<file path="config.mk">
export PLATFORM = ihp-sg13g2
export DESIGN_NAME = user_input_bank
export DESIGN_NICKNAME = d
export VERILOG_FILES = /design/src/rtl/user_input_bank.sv
export SDC_FILE = /design/constraint.sdc
export NUM_CORES = 1
export LEC_CHECK = 0
export BUFFER_PORTS_ARGS = -buffer_cell sg13g2_buf_4
export CORE_ASPECT_RATIO = 1.2
export CORE_UTILIZATION = 50
export DETAILED_ROUTE_END_ITERATION = 6
export PLACE_DENSITY = 0.73
export SYNTH_ARGS = -nofsm -noshare
export SYNTH_HDL_FRONTEND = slang
export SYNTH_SLANG_ARGS = --single-unit
</file>
<file path="constraint.sdc">
create_clock -name clk -period 0.9 [get_ports clk]
set_clock_uncertainty 0.05 [all_clocks]
set_input_delay 0.09 -clock clk [delete_from_list [all_inputs] [get_ports clk]]
set_output_delay 0.09 -clock clk [all_outputs]
set_load 0.01 [all_outputs]
</file>
<file path="src/rtl/user_input_bank.sv">
// user_input_bank: a bank of independent push-button channels.
// Each channel synchronizes its raw level, debounces it into "held",
// emits a one-cycle "pressed" pulse on every accepted press, and can
// auto-repeat that pulse while the button stays down.
//
// Repeat FSM states:
//   state     | meaning
//   ST_IDLE   | no press being timed; waiting for held to rise
//   ST_DELAY  | press accepted, counting the initial hold-off before repeats
//   ST_REPEAT | repeating; one pulse every REPEAT_RATE cycles
module user_input_bank #(
  parameter int CHANNELS     = 4,
  parameter int DEBOUNCE     = 3,
  parameter int REPEAT_DELAY = 8,
  parameter int REPEAT_RATE  = 4
) (
  input  logic                clk,
  input  logic                reset,
  input  logic [CHANNELS-1:0] in,
  input  logic [CHANNELS-1:0] repeat_en,
  output logic [CHANNELS-1:0] held,
  output logic [CHANNELS-1:0] pressed
);

  // Debounce counter only needs to reach DEBOUNCE-1 before it clears.
  localparam int DB_W = (DEBOUNCE > 1) ? $clog2(DEBOUNCE) : 1;
  localparam logic [DB_W-1:0] DB_LAST = DB_W'(DEBOUNCE - 1);
  localparam logic [DB_W-1:0] DB_ONE  = DB_W'(1);

  // One repeat counter serves both the hold-off and the repeat interval.
  localparam int RPT_MAX = (REPEAT_DELAY > REPEAT_RATE) ? REPEAT_DELAY : REPEAT_RATE;
  localparam int RPT_W   = (RPT_MAX > 1) ? $clog2(RPT_MAX) : 1;
  localparam logic [RPT_W-1:0] RD_LAST = RPT_W'(REPEAT_DELAY - 1);
  localparam logic [RPT_W-1:0] RR_LAST = RPT_W'(REPEAT_RATE - 1);
  localparam logic [RPT_W-1:0] RPT_ONE = RPT_W'(1);

  localparam logic [1:0] ST_IDLE   = 2'd0;
  localparam logic [1:0] ST_DELAY  = 2'd1;
  localparam logic [1:0] ST_REPEAT = 2'd2;

  logic [CHANNELS-1:0]            s1;
  logic [CHANNELS-1:0]            s2;
  logic [CHANNELS-1:0][DB_W-1:0]  db_cnt;
  logic [CHANNELS-1:0][DB_W-1:0]  db_cnt_nxt;
  logic [CHANNELS-1:0]            flip;
  logic [CHANNELS-1:0]            rise;
  logic [CHANNELS-1:0][1:0]       state;
  logic [CHANNELS-1:0][1:0]       state_nxt;
  logic [CHANNELS-1:0][RPT_W-1:0] rpt_cnt;
  logic [CHANNELS-1:0][RPT_W-1:0] rpt_cnt_nxt;
  logic [CHANNELS-1:0]            rpt_pulse;

  // Two-flop synchronizer on the raw button levels.
  always_ff @(posedge clk) begin
    if (reset) begin
      s1 <= '0;
      s2 <= '0;
    end else begin
      s1 <= in;
      s2 <= s1;
    end
  end

  // Debounce: count consecutive cycles where the synchronized level
  // disagrees with held; flip held once the disagreement lasts DEBOUNCE cycles.
  always_comb begin
    flip       = '0;
    db_cnt_nxt = db_cnt;
    for (int i = 0; i < CHANNELS; i++) begin
      if (s2[i] == held[i]) begin
        db_cnt_nxt[i] = '0;
      end else if (db_cnt[i] == DB_LAST) begin
        flip[i]       = 1'b1;
        db_cnt_nxt[i] = '0;
      end else begin
        db_cnt_nxt[i] = db_cnt[i] + DB_ONE;
      end
    end
  end

  // A press is only the 0->1 direction of a held flip.
  assign rise = flip & ~held;

  // Repeat FSM next-state and repeat-pulse generation per channel.
  // A fresh press always restarts the hold-off, even if the FSM has not yet
  // noticed the previous release (possible with very short debounce).
  always_comb begin
    state_nxt   = state;
    rpt_cnt_nxt = rpt_cnt;
    rpt_pulse   = '0;
    for (int i = 0; i < CHANNELS; i++) begin
      if (rise[i]) begin
        state_nxt[i]   = ST_DELAY;
        rpt_cnt_nxt[i] = '0;
      end else begin
        case (state[i])
          ST_IDLE: begin
            rpt_cnt_nxt[i] = '0;
          end
          ST_DELAY: begin
            if (!held[i] || !repeat_en[i]) begin
              state_nxt[i]   = ST_IDLE;
              rpt_cnt_nxt[i] = '0;
            end else if (rpt_cnt[i] == RD_LAST) begin
              rpt_pulse[i]   = 1'b1;
              state_nxt[i]   = ST_REPEAT;
              rpt_cnt_nxt[i] = '0;
            end else begin
              rpt_cnt_nxt[i] = rpt_cnt[i] + RPT_ONE;
            end
          end
          ST_REPEAT: begin
            if (!held[i] || !repeat_en[i]) begin
              state_nxt[i]   = ST_IDLE;
              rpt_cnt_nxt[i] = '0;
            end else if (rpt_cnt[i] == RR_LAST) begin
              rpt_pulse[i]   = 1'b1;
              rpt_cnt_nxt[i] = '0;
            end else begin
              rpt_cnt_nxt[i] = rpt_cnt[i] + RPT_ONE;
            end
          end
          default: begin
            state_nxt[i]   = ST_IDLE;
            rpt_cnt_nxt[i] = '0;
          end
        endcase
      end
    end
  end

  // Register debounce, FSM and output state; reset overrides everything.
  always_ff @(posedge clk) begin
    if (reset) begin
      db_cnt  <= '0;
      held    <= '0;
      pressed <= '0;
      state   <= '0;
      rpt_cnt <= '0;
    end else begin
      db_cnt  <= db_cnt_nxt;
      held    <= held ^ flip;
      pressed <= rise | rpt_pulse;
      state   <= state_nxt;
      rpt_cnt <= rpt_cnt_nxt;
    end
  end

endmodule

</file>
==> results of run 1 <==
==> cells in the final DEF, fill, tap and decap left out <==
| cell type | synthesis | layout |
|---|---|---|
| a21o_1 | 7 | 7 |
| a21oi_1 | 9 | 9 |
| and2_1 | 3 | 3 |
| buf_1 | 1 | 9 |
| buf_2 | 2 | 1 |
| buf_4 | 0 | 26 |
| dfrbpq_1 | 44 | 44 |
| dlygate4sd3_1 | 0 | 7 |
| inv_1 | 7 | 11 |
| mux2_1 | 4 | 4 |
| nand2_1 | 11 | 11 |
| nand2b_1 | 15 | 15 |
| nand3_1 | 4 | 4 |
| nand3b_1 | 8 | 8 |
| nand4_1 | 4 | 4 |
| nor2_1 | 11 | 11 |
| nor2b_1 | 24 | 24 |
| nor4_1 | 8 | 8 |
| nor4_2 | 3 | 3 |
| o21ai_1 | 8 | 8 |
| or3_1 | 1 | 1 |
| or4_1 | 1 | 1 |
| tiehi | 1 | 44 |
| xnor2_1 | 11 | 11 |
==> metrics by stage <==
stage | util | cells | cell area [um^2]
2_1_floorplan | - | 230 | 3920
3_3_place_gp | 0.604 | 254 | 4210
3_5_place_dp | 0.604 | 254 | 4210
4_1_cts | 0.640 | 273 | 4460
5_1_grt | 0.643 | 274 | 4480
6_report | 0.643 | 274 | 4480
==> logic make-up after synthesis <==
logic type                synth area share
DFF                                  0.598
other                              0.00201
muxes                               0.0201
and+or+nand+nor                      0.250
xor gates and xnor gates            0.0443
AOI/OAI and AO/OA                   0.0675
buffers and inverters               0.0176
==> state kept, by name, indices dropped and copies added (netlist names) <==
register and count:
rpt_cnt 12, pressed 4, state 8, s2 4, s1 4, db_cnt 8, held 4
==> power by group through the flow <==
stage / clock, uW / sequential (uW) / combinational, uW
floorplan: 0 / 2700 / 51.8
global placement: 0 / 2700 / 84.8
detailed placement: 0 / 2700 / 84.5
CTS: 831 / 2660 / 101
global route: 907 / 2660 / 119
finish: 795 / 2670 / 106
==> worst max-delay path, stage by stage <==
cell and delay (ns):
dlygate4sd3_1 0.35, buf_4 0.10, nand2_1 0.07, or4_1 0.21
a21oi_1 0.07
==> layer usage <==
layer   vias up  global-route usage
Metal4        0                   0
Metal1      797                   -
Metal5        -                   0
Metal2      578               0.134
Metal3       15              0.0721
==> area by class of cell <==
class | count | area, um^2
Tie cell | 44 | 319
Multi-Input combinational cell | 132 | 1380
Timing Repair Buffer | 34 | 435
Clock buffer | 9 | 131
Inverter | 7 | 38.1
Clock inverter | 4 | 21.8
Sequential cell | 44 | 2160
Fill cell | 359 | 2490
==> worst paths after layout <==
check                from          to  slack [ns]  depth (start not counted)
max          repeat_en[2]  rpt_cnt[8]        0.06                          5
min          repeat_en[0]    state[0]        0.01                          3
max reg2reg       held[0]  rpt_cnt[2]        0.08                          3
min reg2reg         s1[0]       s2[0]        0.21                          1
==> impl_metrics.py, run 1 <==
metrics = {
    "placed_design": {
        "preCtsSetupSlack_ns": 0.0723,
        "port_buffers": 17,
        "gp_congestion": 0.455,
        "hpwl_mm": 3.41,
    },
    "route": {
        "wl_metal2_mm": 2.77,
        "wl_metal3_mm": 1.76,
        "drt_iter0_markers": 48,
        "top_layer": "Metal4",
        "wire_per_inst_um": 16.9,
        "drc": 0,
        "wl_mm": 4.63,
        "antenna_left": 0,
        "routed-wl-metal4_um": 100,
        "vias_per_cell": 5.07,
        "vias": 1390,
        "dr.pass1.iters": 4,
    },
    "synthesis": {
        "yosys_warnings": 1,
        "syn_inst": 187,
        "ys.flop_type": "dfrbpq_1",
        "yosys.cell_count.top_type": "dfrbpq_1",
        "syn_area_um2": 3600,
        "synth_seq_cells": 44,
        "synth_top_cell_by_area": "dfrbpq_1",
        "yosys.area.top_type_share": 0.598,
        "synth_area_leaders": "dfrbpq_1 (60%), nor2b_1 (6.0%), xnor2_1 (4.4%)",
        "synth.distinct_cells": 22,
        "seq_area_frac_synth": 0.598,
        "synth_common_cells": "dfrbpq_1 (44), nor2b_1 (24), nand2b_1 (15)",
        "synth_area_per_cell_um2": 19.3,
    },
    "power": {
        "p_clk_frac": 0.223,
        "leakagePower_uw": 0.175,
        "power.share.switching": 0.131,
        "peakVddDrop_mv": 4.58,
        "seq_power_share": 0.748,
        "powerDensity_nw_per_um2": 797,
        "cellInternalPower_uw": 3100,
        "p_switching_uw": 468,
        "combPwrFrac": 0.030,
        "power_uw": 3570,
    },
    "sta": {
        "setup_viol": 0,
        "rsz0062_at_grt": "no",
        "timing.setup.tns_ns": 0,
        "hold-worst-slack_ns": 0.0116,
        "relSlewSlack": 0.920,
        "fin_crit_sh": 0.938,
        "hold_viol": 0,
        "drv_slew": 0,
        "worst_slack_ns": 0.0558,
        "drv_fanout": 0,
        "fmax_mhz": 1180,
        "period_needed_ns": 0.844,
        "worst_pin_slew_ns": 0.200,
    },
    "clock_tree": {
        "clock_path_buffers": 2,
        "postCtsSetupBuffers": 0,
        "clk_pin_slew_ns": 0.04,
        "postCtsHoldBufs": 6,
        "cts_made_buffers": 9,
        "cts-htree-levels": 3,
        "postCtsResizedCells": 0,
        "root_buffer": "buf_4",
        "clock-sinks": 44,
        "clk_latency_ns": 0.22,
        "cts_tree": "done",
    },
    "die": {
        "initial_utilization": 0.517,
        "core_area_um2": 6970,
        "num_io_pins": 18,
        "die_h_um": 128,
        "die_area_um2": 14400,
        "tapCellCount": 0,
        "dieWidth_um": 112,
        "fp-row-count": 24,
    },
    "grt": {
        "grt_antenna_before_repair": 0,
        "grt_pass1_wl_mm": 7.80,
        "grtUsageTotal": 0.0495,
        "grt_pass1_vias": 1456,
        "grt_max_degree": 9,
        "grt-ovfl-total": 0,
    },
    "worst_hold_path": {
        "hp-class": "in -> reg",
    },
    "final_layout": {
        "nets": 282,
        "antenna_cells": 0,
        "drive_gt1_frac": 0.109,
        "area_growth_pct": 24.3,
    },
    "job": {
        "cap_violations": 0,
    },
    "setup_path": {
        "critPathRequiredTime_ns": 0.95,
        "critPathKind": "in -> reg",
        "arrival_ns": 0.89,
        "crit_path_start_kind": "primary input",
        "end_kind": "register",
        "path_max_fanout": 3,
    },
    "status": {
        "status": "finished clean",
    },
}
Note: power is estimated with default switching activity, not from simulation.
==> run 2, diff against run 1 <==
--- a/config.mk
+++ b/config.mk
@@ -7,9 +7,11 @@
 export LEC_CHECK = 0
 export BUFFER_PORTS_ARGS = -buffer_cell sg13g2_buf_4
 export CORE_ASPECT_RATIO = 1.2
-export CORE_UTILIZATION = 50
+export CORE_UTILIZATION = 30
+export CTS_CLUSTER_DIAMETER = 40
 export DETAILED_ROUTE_END_ITERATION = 6
-export PLACE_DENSITY = 0.73
+export PLACE_DENSITY = 0.49
+export SKIP_LAST_GASP = 1
 export SYNTH_ARGS = -nofsm -noshare
 export SYNTH_HDL_FRONTEND = slang
 export SYNTH_SLANG_ARGS = --single-unit
==> impl_metrics.py, run 2 (synthesis results as in run 1) <==
metrics = {
    "status": {
        "status": "finished clean",
    },
    "grt": {
        "grt_pass1_wl_mm": 8.24,
        "grt-ovfl-total": 0,
        "grt_max_degree": 9,
        "grtUsageTotal": 0.0364,
        "grt_pass1_vias": 1501,
        "grt_antenna_before_repair": 0,
    },
    "route": {
        "drt_iter0_markers": 46,
        "drc": 0,
        "vias_per_cell": 5.03,
        "wl_mm": 4.90,
        "wire_per_inst_um": 17.8,
        "dr.pass1.iters": 4,
        "antenna_left": 0,
        "vias": 1382,
    },
    "final_layout": {
        "largest_reg_flops": 12,
        "regMostFlops": "rpt_cnt",
        "area_growth_pct": 25.8,
        "nets": 283,
        "largestRegisters": "rpt_cnt: 12 flops, db_cnt: 8 flops, state: 8 flops",
        "stdcell_count": 275,
        "drive_gt1_frac": 0.124,
        "stdcell_area_um2": 4530,
        "antenna_cells": 0,
        "final_cell_mix": "dfrbpq_1 (44), tiehi (44), buf_4 (25)",
    },
    "clock_tree": {
        "cts-htree-levels": 3,
        "clk_latency_ns": 0.23,
        "root_buffer": "buf_4",
        "clock-sinks": 44,
        "clk_pin_slew_ns": 0.05,
        "clock_path_buffers": 2,
        "cts_tree": "done",
        "cts_made_buffers": 9,
    },
    "sta": {
        "hold_viol": 0,
        "worst_pin_slew_ns": 0.208,
        "setup_viol": 0,
        "drv_fanout": 0,
        "hold-worst-slack_ns": 0.0272,
        "fmax_mhz": 1180,
        "period_needed_ns": 0.849,
        "timing.setup.tns_ns": 0,
        "drv_slew": 0,
        "fin_crit_sh": 0.943,
        "rsz0062_at_grt": "no",
        "relSlewSlack": 0.917,
    },
    "power": {
        "power_uw": 3610,
        "p_switching_uw": 508,
        "cellInternalPower_uw": 3100,
        "peakVddDrop_mv": 5.06,
        "combPwrFrac": 0.032,
        "powerDensity_nw_per_um2": 797,
        "p_clk_frac": 0.231,
        "power.share.switching": 0.141,
        "leakagePower_uw": 0.459,
        "seq_power_share": 0.738,
    },
    "setup_path": {
        "critPathKind": "in -> reg",
        "reg2reg_from": "held[3]",
        "arrival_ns": 0.92,
        "worstSetupStartpoint": "repeat_en[0]",
        "end_kind": "register",
        "path_max_fanout": 5,
        "critPathRequiredTime_ns": 0.97,
        "crit_path_start_kind": "primary input",
    },
    "placed_design": {
        "hpwl_mm": 3.55,
        "port_buffers": 17,
        "placed_area_um2": 4250,
        "dpl.cell_count": 254,
        "gp_congestion": 0.454,
    },
    "die": {
        "num_io_pins": 18,
        "initial_utilization": 0.309,
        "fp-row-count": 31,
        "die_h_um": 155,
        "tapCellCount": 0,
        "dieWidth_um": 135,
        "die_area_um2": 20900,
        "core_area_um2": 11600,
    },
    "worst_hold_path": {
        "hp-class": "in -> reg",
        "hold_path.startpoint": "repeat_en[1]",
    },
    "job": {
        "cap_violations": 0,
    },
}
[run 2: cell count changes in the layout (fill, tap and decap cells not counted), sizes merged]
| cell | before | now |
|---|---|---|
| dlygate4sd3 | 7 | 8 |
[run 2: path summary, 6_finish.rpt]
check	slack (ns)	end	cells past startpoint
worst min-delay path	0.03	state[3]	3
worst min register to register	0.21	s2[3]	1
worst max register to register	0.08	rpt_cnt[11]	3
worst max-delay path	0.05	rpt_cnt[2]	4
[run 2: layer usage]
layer   wire, um  track usage  vias up
Metal4         0            0        0
Metal2      2850       0.0941      581
Metal5         0            0        -
Metal1         -            -      801
Metal3      2050       0.0553        0
[run 2: metrics by stage]
step                       util  worst slack (ns)
after CTS                 0.389            0.0142
final                     0.389            0.0511
after global placement    0.365            0.0922
after floorplan               -            0.0747
after global routing      0.389            0.0133
after detailed placement  0.365            0.0803
[run 2: layout make-up]
class	instances	area, um^2
Multi-Input combinational cell	132	1390
Clock inverter	4	21.8
Clock buffer	9	131
Inverter	7	38.1
Sequential cell	44	2160
Tie cell	44	319
Timing Repair Buffer	35	481
Fill cell	745	7110
[run 2: power groups by stage]
stage	Sequential, uW	Clock, uW	Combinational, uW
6_report	2660	833	115
5_1_grt	2660	959	128
4_1_cts	2660	880	116
3_5_place_dp	2700	0	94.1
3_3_place_gp	2700	0	93.8
2_1_floorplan	2700	0	51.8
[run 2: critical path, cell delays in order]
cell	delay [ns]
dlygate4sd3_1	0.37
nand3b_1	0.19
nor4_2	0.17
a21o_1	0.09
[run 2: timing repair]
action	4_1_cts	5_1_grt
endpoints found under the hold margin	9	0
setup buffers	0	1
hold buffers	8	0
resized for setup	0	2
endpoints found under the setup margin	0	6
==> run 3, diff against run 2 <==
==> constraint.sdc (replaced) <==
create_clock -name clk -period 0.9 [get_ports clk]
set_clock_uncertainty 0.05 [all_clocks]
set_input_delay 0.09 -clock clk [delete_from_list [all_inputs] [get_ports clk]]
set_output_delay 0.09 -clock clk [all_outputs]
set_load 0.05 [all_outputs]
==> impl_metrics.py, run 3 (synthesis results as in run 1) <==
metrics = {
    "die": {
        "die_h_um": 155,
        "core_area_um2": 11600,
        "fp-row-count": 31,
        "num_io_pins": 18,
        "tapCellCount": 0,
        "initial_utilization": 0.309,
        "dieWidth_um": 135,
        "die_area_um2": 20900,
    },
    "setup_path": {
        "crit_slowest_cell": "dfrbpq_2",
        "cp-endpoint": "held[1]",
        "cp_cell_sequence": "buf_1 -> buf_4",
        "critPathKind": "reg -> out",
        "rr_worst_depth": 3,
        "r2r_slack_ns": 0.09,
        "arrival_ns": 0.69,
        "path_depth": 2,
        "slowest_delay_ns": 0.19,
        "critPathBufInv": 2,
        "reg2reg_to": "rpt_cnt[11]",
        "worstSetupStartpoint": "held[1]",
        "critPathRequiredTime_ns": 0.76,
        "crit_path_start_kind": "register",
        "cpLargestDelayFamily": "buffers and inverters",
        "reg2reg_from": "held[3]",
        "end_kind": "primary output",
        "path_max_fanout": 5,
    },
    "power": {
        "powerDensity_nw_per_um2": 796,
        "peakVddDrop_mv": 5.36,
        "p_clk_frac": 0.232,
        "leakagePower_uw": 0.460,
        "combPwrFrac": 0.031,
        "p_switching_uw": 498,
        "power.share.switching": 0.138,
        "cellInternalPower_uw": 3110,
        "seq_power_share": 0.738,
    },
    "clock_tree": {
        "cts_made_buffers": 9,
        "root_buffer": "buf_4",
        "clk_latency_ns": 0.22,
        "postCtsSetupBuffers": 0,
        "cts-htree-levels": 3,
        "cts_tree": "done",
        "clock_path_buffers": 2,
        "clk_pin_slew_ns": 0.04,
        "clock-sinks": 44,
    },
    "grt": {
        "grt_pass1_wl_mm": 8.35,
        "grt_max_degree": 9,
        "grt_antenna_before_repair": 0,
        "grtUsageTotal": 0.0361,
        "grt_pass1_vias": 1455,
        "grt-ovfl-total": 0,
    },
    "status": {
        "status": "finished clean",
    },
    "placed_design": {
        "hpwl_mm": 3.52,
        "dpl.cell_count": 254,
        "gp_congestion": 0.452,
        "preCtsSetupSlack_ns": 0.0681,
        "port_buffers": 17,
    },
    "route": {
        "dr.pass1.iters": 4,
        "antenna_left": 0,
        "drt_iter0_markers": 44,
        "vias": 1380,
        "wire_per_inst_um": 17.7,
        "vias_per_cell": 5.00,
        "drc": 0,
        "wl_mm": 4.87,
    },
    "final_layout": {
        "nets": 283,
        "antenna_cells": 0,
        "largest_reg_flops": 12,
        "stdcell_count": 276,
        "regMostFlops": "rpt_cnt",
        "final_common_cell": "tiehi",
        "final-seq-area_um2": 2160,
        "multi_input_area_um2": 1390,
        "drive_gt1_frac": 0.127,
        "largestRegisters": "rpt_cnt: 12 flops, db_cnt: 8 flops, state: 8 flops",
        "final_cell_mix": "tiehi (44), dfrbpq_1 (41), nor2b_1 (24), buf_4 (24), nand2b_1 (15)",
        "area_growth_pct": 25.9,
        "fillCellCount": 742,
    },
    "worst_hold_path": {
        "hp-class": "in -> reg",
        "min_path_cells": 3,
    },
    "sta": {
        "drv_fanout": 0,
        "worst_pin_slew_ns": 0.206,
        "timing.setup.tns_ns": 0,
        "rsz0062_at_grt": "yes",
        "drv_slew": 0,
        "hold_viol": 0,
        "period_needed_ns": 0.833,
        "worst_slack_ns": 0.0675,
        "fmax_mhz": 1200,
        "relSlewSlack": 0.918,
        "setup_viol": 0,
        "fin_crit_sh": 0.925,
    },
    "job": {
        "cap_violations": 0,
    },
}
run 3: cell types whose count changed in the layout (fill, tap and decap cells not counted):
| cell | delta |
|---|---|
| buf_1 | +3 |
| buf_2 | -1 |
| buf_4 | -1 |
| dfrbpq_1 | -3 |
| dfrbpq_2 | +3 |
run 3: layout make-up:
| class | count | area share |
|---|---|---|
| Sequential cell | 44 | 0.476 |
| Multi-Input combinational cell | 132 | 0.306 |
| Timing Repair Buffer | 35 | 0.104 |
| Tie cell | 44 | 0.0704 |
| Clock buffer | 10 | 0.0304 |
| Inverter | 7 | 0.00840 |
| Clock inverter | 4 | 0.00480 |
run 3: stage by stage:
step	cell area (um^2)	utilization	hold slack [ns]	total power, uW
floorplan	3920	-	0.130	2750
global placement	4220	0.362	0.194	2790
global route	4540	0.390	0.0241	3760
detailed placement	4220	0.362	0.194	2790
finish	4540	0.390	0.0406	3610
CTS	4510	0.387	0.0287	3660
run 3: metal layers:
layer	part of all wire	vias up	GRT usage	routed length (um)
Metal1	-	803	-	-
Metal2	0.58	567	0.0944	2840
Metal3	0.41	10	0.0541	1980
Metal4	0.011	0	0	52
Metal5	0	-	0	0
run 3: repair_timing:
action | CTS | global route
endpoints found under the hold margin | 9 | 0
resized for setup | 0 | 3
hold buffers | 8 | 0
endpoints found under the setup margin | 0 | 4
run 3: power groups by stage:
| stage | Sequential (uW) | Combinational (uW) | Clock [uW] |
|---|---|---|---|
| 6_report | 2670 | 110 | 836 |
| 3_5_place_dp | 2700 | 87.8 | 0 |
| 4_1_cts | 2660 | 110 | 890 |
| 2_1_floorplan | 2700 | 51.8 | 0 |
| 3_3_place_gp | 2700 | 87.0 | 0 |
| 5_1_grt | 2660 | 124 | 974 |
run 3: worst min-delay path: stages:
cell      delay (ns)
buf_4           0.06
nand3b_1        0.09
nor2b_1         0.05
run 3: worst min-delay path by stage:
| stage | to | slack (ns) | startpoint |
|---|---|---|---|
| 2_1_floorplan | s1[0] | 0.13 | in[0] |
| 3_3_place_gp | s1[3] | 0.19 | in[3] |
| 3_5_place_dp | s1[3] | 0.19 | in[3] |
| 4_1_cts | state[3] | 0.03 | repeat_en[1] |
| 5_1_grt | state[3] | 0.02 | repeat_en[1] |
| 6_report | state[3] | 0.04 | repeat_en[1] |
